--- src/rtl/bmf_h_decoder_pkg.sv ---
// Shared constants and types for the BMF H-side decoder.
// Semiring selection follows the BMF_XOR_SEMIRING_EN macro (defined: GF(2) XOR, undefined: Boolean OR).
package bmf_pkg;

  localparam int K_DEF     = 1;
  localparam int M_DEF     = 3;
  localparam int CNT_W_DEF = 16;

  function automatic int row_w(input int k);
    return (k > 1) ? $clog2(k) : 1;
  endfunction

  typedef enum logic {SR_OR, SR_XOR} semiring_e;

`ifdef BMF_XOR_SEMIRING_EN
  localparam semiring_e SEMIRING = SR_XOR;
`else
  localparam semiring_e SEMIRING = SR_OR;
`endif

  typedef enum logic {EMPTY, FULL} ostate_e;

endpackage

--- src/rtl/bmf_h_decoder_product.sv ---
// Combinational Boolean/GF(2) product of a latent code with a flattened basis matrix H.
// Reduction chosen by bmf_pkg::SEMIRING (BMF_XOR_SEMIRING_EN); reusable by compressor-side checkers.
module bmf_h_product
  import bmf_pkg::*;
#(
  parameter int K = K_DEF,
  parameter int M = M_DEF
) (
  input  logic [K-1:0]   in_k,
  input  logic [K*M-1:0] h_flat,
  output logic [M-1:0]   prod
);

  always_comb begin
    prod = '0;
    for (int i = 0; i < K; i++) begin
      if (in_k[i]) begin
        if (SEMIRING == SR_XOR) prod = prod ^ h_flat[i*M +: M];
        else                    prod = prod | h_flat[i*M +: M];
      end
    end
  end

endmodule

--- src/rtl/bmf_h_decoder.sv ---
// Streaming BMF decompressor: runtime-loadable H rows, one-register valid/ready output stage, saturating beat counter.
// Optional macro BMF_XOR_SEMIRING_EN switches the product to GF(2) (handled in bmf_pkg / bmf_h_product).
module bmf_h_decoder
  import bmf_pkg::*;
#(
  parameter int K     = K_DEF,
  parameter int M     = M_DEF,
  parameter int CNT_W = CNT_W_DEF,
  localparam int RW   = row_w(K)
) (
  input  logic             clk,
  input  logic             rst,
  input  logic             h_we,
  input  logic [RW-1:0]    h_row,
  input  logic [M-1:0]     h_data,
  input  logic             in_valid,
  output logic             in_ready,
  input  logic [K-1:0]     in_k,
  output logic             out_valid,
  input  logic             out_ready,
  output logic [M-1:0]     out_data,
  output logic [CNT_W-1:0] beat_cnt
);

  logic [M-1:0]     h_p0 [K];
  logic [K*M-1:0]   h_flat_p0;
  logic [M-1:0]     prod_p0;
  logic [M-1:0]     out_data_p1;
  logic [CNT_W-1:0] cnt_p1;
  ostate_e          state_p1, state_nxt;
  logic             acc_p0;

  function automatic logic [CNT_W-1:0] sat_inc(input logic [CNT_W-1:0] v);
    return (&v) ? v : v + 1'b1;
  endfunction

  for (genvar g = 0; g < K; g++) begin : g_flat
    assign h_flat_p0[g*M +: M] = h_p0[g];
  end

  // Stage p0: product from the H rows as they stand before any same-cycle write
  bmf_h_product #(.K(K), .M(M)) u_product (
    .in_k   (in_k),
    .h_flat (h_flat_p0),
    .prod   (prod_p0)
  );

  assign in_ready = (state_p1 == EMPTY) | out_ready;
  assign acc_p0   = in_valid & in_ready;

  always_comb begin
    state_nxt = state_p1;
    case (state_p1)
      EMPTY:   if (acc_p0) state_nxt = FULL;
      FULL:    if (out_ready && !acc_p0) state_nxt = EMPTY;
      default: state_nxt = EMPTY;
    endcase
  end

  // Stage p1: output register, counter and H storage
  always_ff @(posedge clk) begin
    if (rst) begin
      state_p1    <= EMPTY;
      out_data_p1 <= '0;
      cnt_p1      <= '0;
      for (int i = 0; i < K; i++) h_p0[i] <= '1;
    end else begin
      state_p1 <= state_nxt;
      if (acc_p0) begin
        out_data_p1 <= prod_p0;
        cnt_p1      <= sat_inc(cnt_p1);
      end
      if (h_we && (int'(h_row) < K)) h_p0[h_row] <= h_data;
    end
  end

  assign out_valid = (state_p1 == FULL);
  assign out_data  = out_data_p1;
  assign beat_cnt  = cnt_p1;

endmodule

--- config.mk ---
export PLATFORM = asap7
export DESIGN_NAME = bmf_h_decoder
export DESIGN_NICKNAME = d
export VERILOG_FILES = /design/src/rtl/bmf_h_decoder_pkg.sv /design/src/rtl/bmf_h_decoder_product.sv /design/src/rtl/bmf_h_decoder.sv
export SDC_FILE = /design/constraint.sdc
export NUM_CORES = 1
export LEC_CHECK = 0
export CORE_ASPECT_RATIO = 1.1
export CORE_MARGIN = 3
export CORE_UTILIZATION = 35
export CORNER = WC
export DETAILED_ROUTE_END_ITERATION = 8
export DONT_BUFFER_PORTS = 1
export GPL_ROUTABILITY_DRIVEN = 0
export GPL_TIMING_DRIVEN = 0
export PLACE_DENSITY = 0.6
export SLEW_MARGIN = 15
export SYNTH_ARGS = -nofsm -noshare
export SYNTH_HDL_FRONTEND = slang
export SYNTH_SLANG_ARGS = --single-unit
--- constraint.sdc ---
# times in ps, capacitances in fF
create_clock -name clk -period 680 [get_ports clk]
set_input_delay 136 -clock clk [delete_from_list [all_inputs] [get_ports clk]]
set_output_delay 136 -clock clk [all_outputs]
set_load 5 [all_outputs]
==> results.toml, run 1 <==
[run_status]
run_status = "completed"

[setup_path]
reg2regPathDepth = 5
crit_path_max_fanout = 7
crit_path_cell_trace = "OR4x1 > OR5x1 > OR5x1 > AO32x1 > BUFx3"
path_class = "reg -> reg"
critical-path-slowest-cell = "DFFHQNx1"
crit_path_end_kind = "flip-flop"
worstPathRequired_ps = 766
cpMostUsedCell = "OR5x1"
slowest_delay_ps = 122
startpoint_type = "flip-flop"
r2r_slack_ps = 264
crit_arrival_ps = 502

[clock_network]
cts_resized = 0
cts_root_buf = "BUFx2"
cts_tree = "built"
clk_latency_ps = 75
ctsHoldBuffers = 0
cts_max_level = 1
cts_setup_buffers = 0
cts_made_buffers = 3
clk_path_buf_depth = 2
cts.clk_slew.worst_paths_ps = 64
cts.sinks = 23

[sta]
finClkSkew_ps = 7.79
tightest_slew_ps = 118
slew_viol_final = 0
fin_tns_setup_ps = 0
min_period_over_period_pct = 61.2
rsz0062_at_grt = "no"
setup_viol = 0
clock.fmax_mhz = 2400
hold_viol_final = 0
max-slew-margin-rel_pct = 63.2
period_needed_ps = 416

[synthesis]
yosys_warnings = 1
synth_seq_cells = 23
yosys.area.top_type = "DFFHQNx1"
synth_common_cells = "INVx1, DFFHQNx1, OA21x2, NOR2x1, OR3x1"
synth_area_um2 = 17.6
ys_async_sr_fraction_pct = 0
seq_area_frac_synth_pct = 38.0
syn_nets = 150
yosys-top-cells-area = "DFFHQNx1, OA21x2, INVx1"
ys.flop_type = "DFFHQNx1"
synth.avg_cell_area_um2 = 0.126
yosys.cell_types.count = 29
synth_top_area_share_pct = 38.0
synth_cells = 140
yosysMostFrequentCell = "INVx1"

[worst_hold_path]
min_path_type = "in -> reg"
hold_depth = 2

[floorplan]
fp-row-count = 26
core_um2 = 47.0
die_y_um = 13.4
die_area_um2 = 172
die_w_um = 12.8
ios = 31
start_util_pct = 37.5

[power]
power_mw = 0.0570
comb_power_share_pct = 10.0
swShare_pct = 24.6
pwr-share-seq_pct = 57.8
ir_drop_uv = 628
power.switching_mw = 0.0140
clockPowerShare_pct = 32.2
p_per_area_nw_per_um2 = 2910
power_leakage_nw = 223
p_int_mw = 0.0427

[global_routing]
grt_max_degree = 14
grt_pass1_wl_um = 591
grt_pass1_vias = 1164
overflow = 0
grt_usage_pct = 2.74

[drt]
drc = 0
wl_m4_um = 50
dr.pass1.iters = 2
drtIter0Drc = 15
drt-m2-wl_um = 141
wl_m3_um = 180
vias = 1223
vias_per_cell = 6.24
ant_nets = 0
wirelength_um = 396
wl_per_cell_um = 2.02

[layout]
final_nets = 155
n_fill_cell = 241
area_delta_synth_final_pct = 11.0
drive_above_1_share_pct = 27.8
fin_util_pct = 41.7
diodes = 0

[run]
max-cap-violations = 0

[placed_design]
numPortBuffers = 0
dp_hpwl_um = 321
[placed cells by master (no fill, tap or decap), types with 5 or more instances in the layout]
| cell | count |
|---|---|
| INVx1 | 27 |
| DFFHQNx1 | 23 |
| OA21x2 | 12 |
| OR3x1 | 8 |
| NOR2x1 | 8 |
| OR2x2 | 6 |
| AND3x1 | 6 |
| BUFx2 | 5 |
| OR4x1 | 5 |
[critical path: cells and delay by family, from the launching register on]
| kind | cells | cell delay, ps |
|---|---|---|
| AO/OA/AOI/OAI | 1 | 53 |
| buffers and inverters | 1 | 28 |
| flip-flops | 1 | 122 |
| AND/OR/NAND/NOR | 3 | 224 |
[power groups by stage]
stage               logic (mW)  registers (mW)  clock network, mW
floorplan              0.00523          0.0342                  0
global placement       0.00571          0.0342                  0
detailed placement     0.00581          0.0342                  0
CTS                    0.00581          0.0329             0.0185
global route           0.00602          0.0330             0.0196
finish                 0.00572          0.0329             0.0184
[registers in the layout, summed over array words and instances, names as in the netlist]
name,cells
out_valid,1
out_data,3
beat_cnt,16
h_p0,3
[final cells by class]
class / count / area (um2) / share of cell area (%)
multi-input combinational: 83 / 9.05 / 46.2
buffer: 7 / 0.700 / 3.57
clock buffer: 4 / 0.423 / 2.16
tap: 52 / 1.52 / 7.74
inverter: 27 / 1.18 / 6.03
sequential: 23 / 6.71 / 34.3
[cells by family after synthesis]
group                  share of synthesized area, %
AND/OR/NAND/NOR                                27.7
flip-flops                                     38.0
buffers and inverters                          10.7
AO/OA/AOI/OAI                                  23.6
[final timing paths]
path / startpoint / endpoint
worst max register to register: beat_cnt[12] / beat_cnt[14]
worst min-delay path: in_valid / out_valid
worst min register to register: beat_cnt[15] / beat_cnt[15]
worst max-delay path: beat_cnt[12] / beat_cnt[14]
[per-layer routing]
metal	track usage, %	vias to the layer above	share of wire (%)
M1	-	493	-
M2	4.96	637	36
M3	5.10	73	45
M4	1.79	20	13
M5	1.64	0	6.1
M6	0	0	0
M7	0	-	0
[stage by stage]
step	std cells	setup WS (ps)	cell area (um2)	hold WS [ps]
finish	196	264	19.6	54.1
global route	196	251	19.6	47.3
CTS	196	265	19.6	53.4
detailed placement	192	268	19.2	84.1
global placement	192	267	19.2	82.6
floorplan	140	284	17.6	79.6
No activity file was read; power rests on OpenSTA's default activity.
==> run 2, diff against run 1 <==
PLACE_DENSITY = 0.62   (was 0.6)
clock period = 336 ps   (was 680 ps; I/O delays follow)
==> results.toml, run 2 (synthesis gave the netlist of run 1 again) <==
[global_routing]
grt_pass1_wl_um = 672
overflow = 0
grt_usage_pct = 3.04
grt_pass1_vias = 1364
grt_max_degree = 13

[floorplan]
die_area_um2 = 172
core_um2 = 47.0
start_util_pct = 37.5
ios = 31
die_w_um = 12.8
die_y_um = 13.4
fp-row-count = 26

[clock_network]
cts_root_buf = "BUFx2"
cts_tree = "built"
cts.sinks = 23
cts_max_level = 1
cts.clk_slew.worst_paths_ps = 60
clk_path_buf_depth = 2
clk_latency_ps = 72
cts_made_buffers = 3

[layout]
final_common_cell = "BUFx2"
n_fill_cell = 249
largest_reg_flops = 16
diodes = 0
final_cell_mix = "BUFx2, DFFHQNx1, INVx1"
drive_above_1_share_pct = 50.6
area_delta_synth_final_pct = 27.2
fin_util_pct = 47.7
multi_input_area_um2 = 9.26
final_nets = 189
seq_area_um2 = 6.71

[drt]
wl_m3_um = 230
drc = 0
vias = 1400
drtIter0Drc = 17
ant_nets = 0
wl_per_cell_um = 1.97
wirelength_um = 452
dr.pass1.iters = 4
dr.max_layer_used = "M5"
wl_m4_um = 39
drt-m2-wl_um = 142
vias_per_cell = 6.09

[setup_path]
critical-path-slowest-cell = "DFFHQNx1"
worstPathRequired_ps = 387
startpoint_type = "flip-flop"
path_class = "reg -> reg"
slowest_delay_ps = 96
crit_path_end_kind = "flip-flop"
crit_arrival_ps = 423
crit_path_cell_trace = "OR4x1 > OR2x2 > OR5x1 > BUFx3 > OAI22x1"
crit_path_max_fanout = 4

[sta]
tightest_slew_ps = 106
min_period_over_period_pct = 111
hold_viol_final = 0
period_needed_ps = 372
slew_viol_final = 0
whs_ps = 16.2
clock.fmax_mhz = 2680
fin_ws_ps = -36.4
max-slew-margin-rel_pct = 66.9
setup_viol = 16
finClkSkew_ps = 6.25
rsz0062_at_grt = "yes"

[run]
max-cap-violations = 0

[power]
power_mw = 0.108
power_leakage_nw = 288
ir_drop_uv = 1200
p_per_area_nw_per_um2 = 4830

[placed_design]
numPortBuffers = 0
pre_cts_slack_ps = -70.2
dp_hpwl_um = 323

[run_status]
run_status = "finished, violations left"
failed_checks = "negative setup slack"

[worst_hold_path]
min_path_type = "in -> reg"
[run 2: metrics by stage]
stage / setup TNS [ps] / std cells / instance area (um2)
after floorplan: -250 / 140 / 17.6
after detailed placement: -499 / 192 / 19.2
after CTS: -404 / 219 / 21.3
final: -379 / 230 / 22.4
after global placement: -474 / 192 / 19.2
after global routing: -487 / 230 / 22.4
[run 2: repair_timing]
item                                   CTS  global route
hold buffers                             1             0
setup endpoints to repair               17            23
endpoints found under the hold margin    1             0
setup buffers                           24            14
pin swaps                               10            18
resized for setup                       11            17
[run 2: path summary, 6_finish.rpt]
kind	from	to	slack, ps	cells after the start
hold / removal	in_valid	out_valid	16	3
setup reg to reg	beat_cnt[2]	beat_cnt[15]	-36	5
hold reg to reg	beat_cnt[15]	beat_cnt[15]	83	1
setup / recovery	beat_cnt[2]	beat_cnt[15]	-36	5
[run 2: critical path, delay by kind of cell (launching register included)]
kind,cells,cell delay (ps)
compound gates,1,18
simple gates,3,203
buf+inv,1,34
flops,1,96
[run 2: final cells by class]
type	count	share of cell area (%)
plain buffers	3	1.36
clock buffers	4	1.30
well taps	52	6.76
multi-input cells	83	41.3
repair buffers	38	13.2
flip-flops and latches	23	29.9
inverters	27	6.24
[run 2: where the power goes]
| part | internal [mW] | switching (mW) |
|---|---|---|
| combinational | 0.00550 | 0.00805 |
| sequential | 0.0651 | 0.000980 |
| clock | 0.00947 | 0.0190 |
| total | 0.0801 | 0.0280 |
[run 2: per-layer routing]
| layer | vias to the layer above | global-route usage [%] |
|---|---|---|
| M1 | 561 | - |
| M2 | 721 | 5.44 |
| M3 | 85 | 6.12 |
| M4 | 33 | 1.31 |
| M5 | 0 | 1.99 |
| M6 | 0 | 0 |
| M7 | - | 0 |
==> run 3, diff against run 2 <==
PLACE_DENSITY = unset   (was 0.62)
SKIP_LAST_GASP = 1   (was unset)
==> results.toml, run 3 (synthesis gave the netlist of run 1 again) <==
[run_status]
run_status = "finished, violations left"
failed_checks = "negative setup slack"

[sta]
rsz0062_at_grt = "yes"
finClkSkew_ps = 7.02
fin_ws_ps = -42.8
slew_viol_final = 0
min_period_over_period_pct = 113
tightest_slew_ps = 106
clock.fmax_mhz = 2640
setup_viol = 17
period_needed_ps = 379
max-slew-margin-rel_pct = 66.9
hold_viol_final = 0

[setup_path]
timing.rr.start = "beat_cnt[4]"
path_class = "reg -> reg"
crit_path_end_kind = "flip-flop"
crit_path_cell_trace = "OR4x2 > OR4x1 > BUFx3 > AOI211x1"
crit_arrival_ps = 429
critPathBufInv = 1
critical_path.startpoint = "beat_cnt[4]"
worstPathRequired_ps = 387
critical-path-slowest-cell = "DFFHQNx1"
slowest_delay_ps = 112
crit_path_max_fanout = 5
startpoint_type = "flip-flop"
crit_family = "simple AND/OR/NAND/NOR gates"

[drt]
wl_per_cell_um = 1.95
dr.pass1.iters = 2
vias_per_cell = 6.09
vias = 1376
ant_nets = 0
drt-m2-wl_um = 140
wl_m4_um = 52
wirelength_um = 440
drc = 0
wl_m3_um = 221
drtIter0Drc = 40

[floorplan]
core_um2 = 47.0
start_util_pct = 37.5
fp-row-count = 26
ios = 31
die_area_um2 = 172
die_y_um = 13.4
die_w_um = 12.8

[worst_hold_path]
min_path_type = "in -> reg"
worstHoldStart = "in_valid"

[layout]
final_nets = 185
seq_area_um2 = 6.71
area_delta_synth_final_pct = 26.3
drive_above_1_share_pct = 48.3
largest_reg_flops = 16
diodes = 0
final_cell_mix = "BUFx2, DFFHQNx1, INVx1"
fin_util_pct = 47.4
n_fill_cell = 231
final_cell_area_um2 = 22.3
final_common_cell = "BUFx2"
multi_input_area_um2 = 9.30

[placed_design]
place_area_um2 = 19.2
dp_hpwl_um = 322
numPortBuffers = 0

[clock_network]
cts_tree = "built"
clk_path_buf_depth = 2
cts.clk_slew.worst_paths_ps = 62
cts_max_level = 1
clk_latency_ps = 73
cts_root_buf = "BUFx2"
cts.sinks = 23
cts_made_buffers = 3

[run]
max-cap-violations = 0

[power]
ir_drop_uv = 1310
power_leakage_nw = 280
power_mw = 0.117
p_per_area_nw_per_um2 = 5250

[global_routing]
overflow = 0
grt_pass1_vias = 1274
grt_usage_pct = 2.95
grt_pass1_wl_um = 640
grt_max_degree = 14
==> run 3: area by class of cell <==
cell class / count / area share, %
multi-input cells: 83 / 41.8
inverters: 27 / 6.15
plain buffers: 3 / 1.37
clock buffers: 4 / 1.90
flip-flops and latches: 23 / 30.1
well taps: 52 / 6.81
repair buffers: 34 / 11.9
==> run 3: path summary, 6_finish.rpt <==
path              slack, ps  cells after the start      endpoint
hold reg to reg         100                      2  beat_cnt[15]
setup reg to reg        -43                      4   beat_cnt[1]
setup / recovery        -43                      4   beat_cnt[1]
hold / removal           15                      3     out_valid
==> run 3: through the flow <==
step	setup slack, ps	setup TNS [ps]	hold slack [ps]	std cells
2_1_floorplan	-53.2	-250	74.7	140
3_3_place_gp	-69.6	-489	75.7	192
3_5_place_dp	-70.5	-493	76.9	192
4_1_cts	-40.9	-525	11.8	218
5_1_grt	-45.3	-569	9.46	226
6_report	-42.8	-446	14.8	226
==> run 3: report_power, final <==
| part | internal, mW | total (mW) | switching [mW] | leakage [nW] |
|---|---|---|---|---|
| Sequential | 0.0651 | 0.0661 | 0.000892 | 61.5 |
| Combinational | 0.00574 | 0.0141 | 0.00814 | 211 |
| Clock | 0.0170 | 0.0367 | 0.0196 | 7.07 |
==> run 3: repair_timing <==
action | 4_1_cts | 5_1_grt
hold buffers | 1 | 0
setup buffers | 23 | 10
setup endpoints to repair | 17 | 28
gates resized for setup | 10 | 17
hold endpoints to repair | 1 | 0
pin swaps | 15 | 17
==> run 3: layer usage <==
layer | global-route usage (%) | part of all wire, % | vias up
M1 | - | - | 552
M2 | 4.91 | 32 | 719
M3 | 6.24 | 50 | 82
M4 | 1.70 | 12 | 23
M5 | 1.50 | 5.7 | 0
M6 | 0 | 0 | 0
M7 | 0 | 0 | -
==> run 3: worst min-delay path, stage by stage <==
cell and delay, ps:
BUFx2 23, INVx1 13, AOI21x1 14
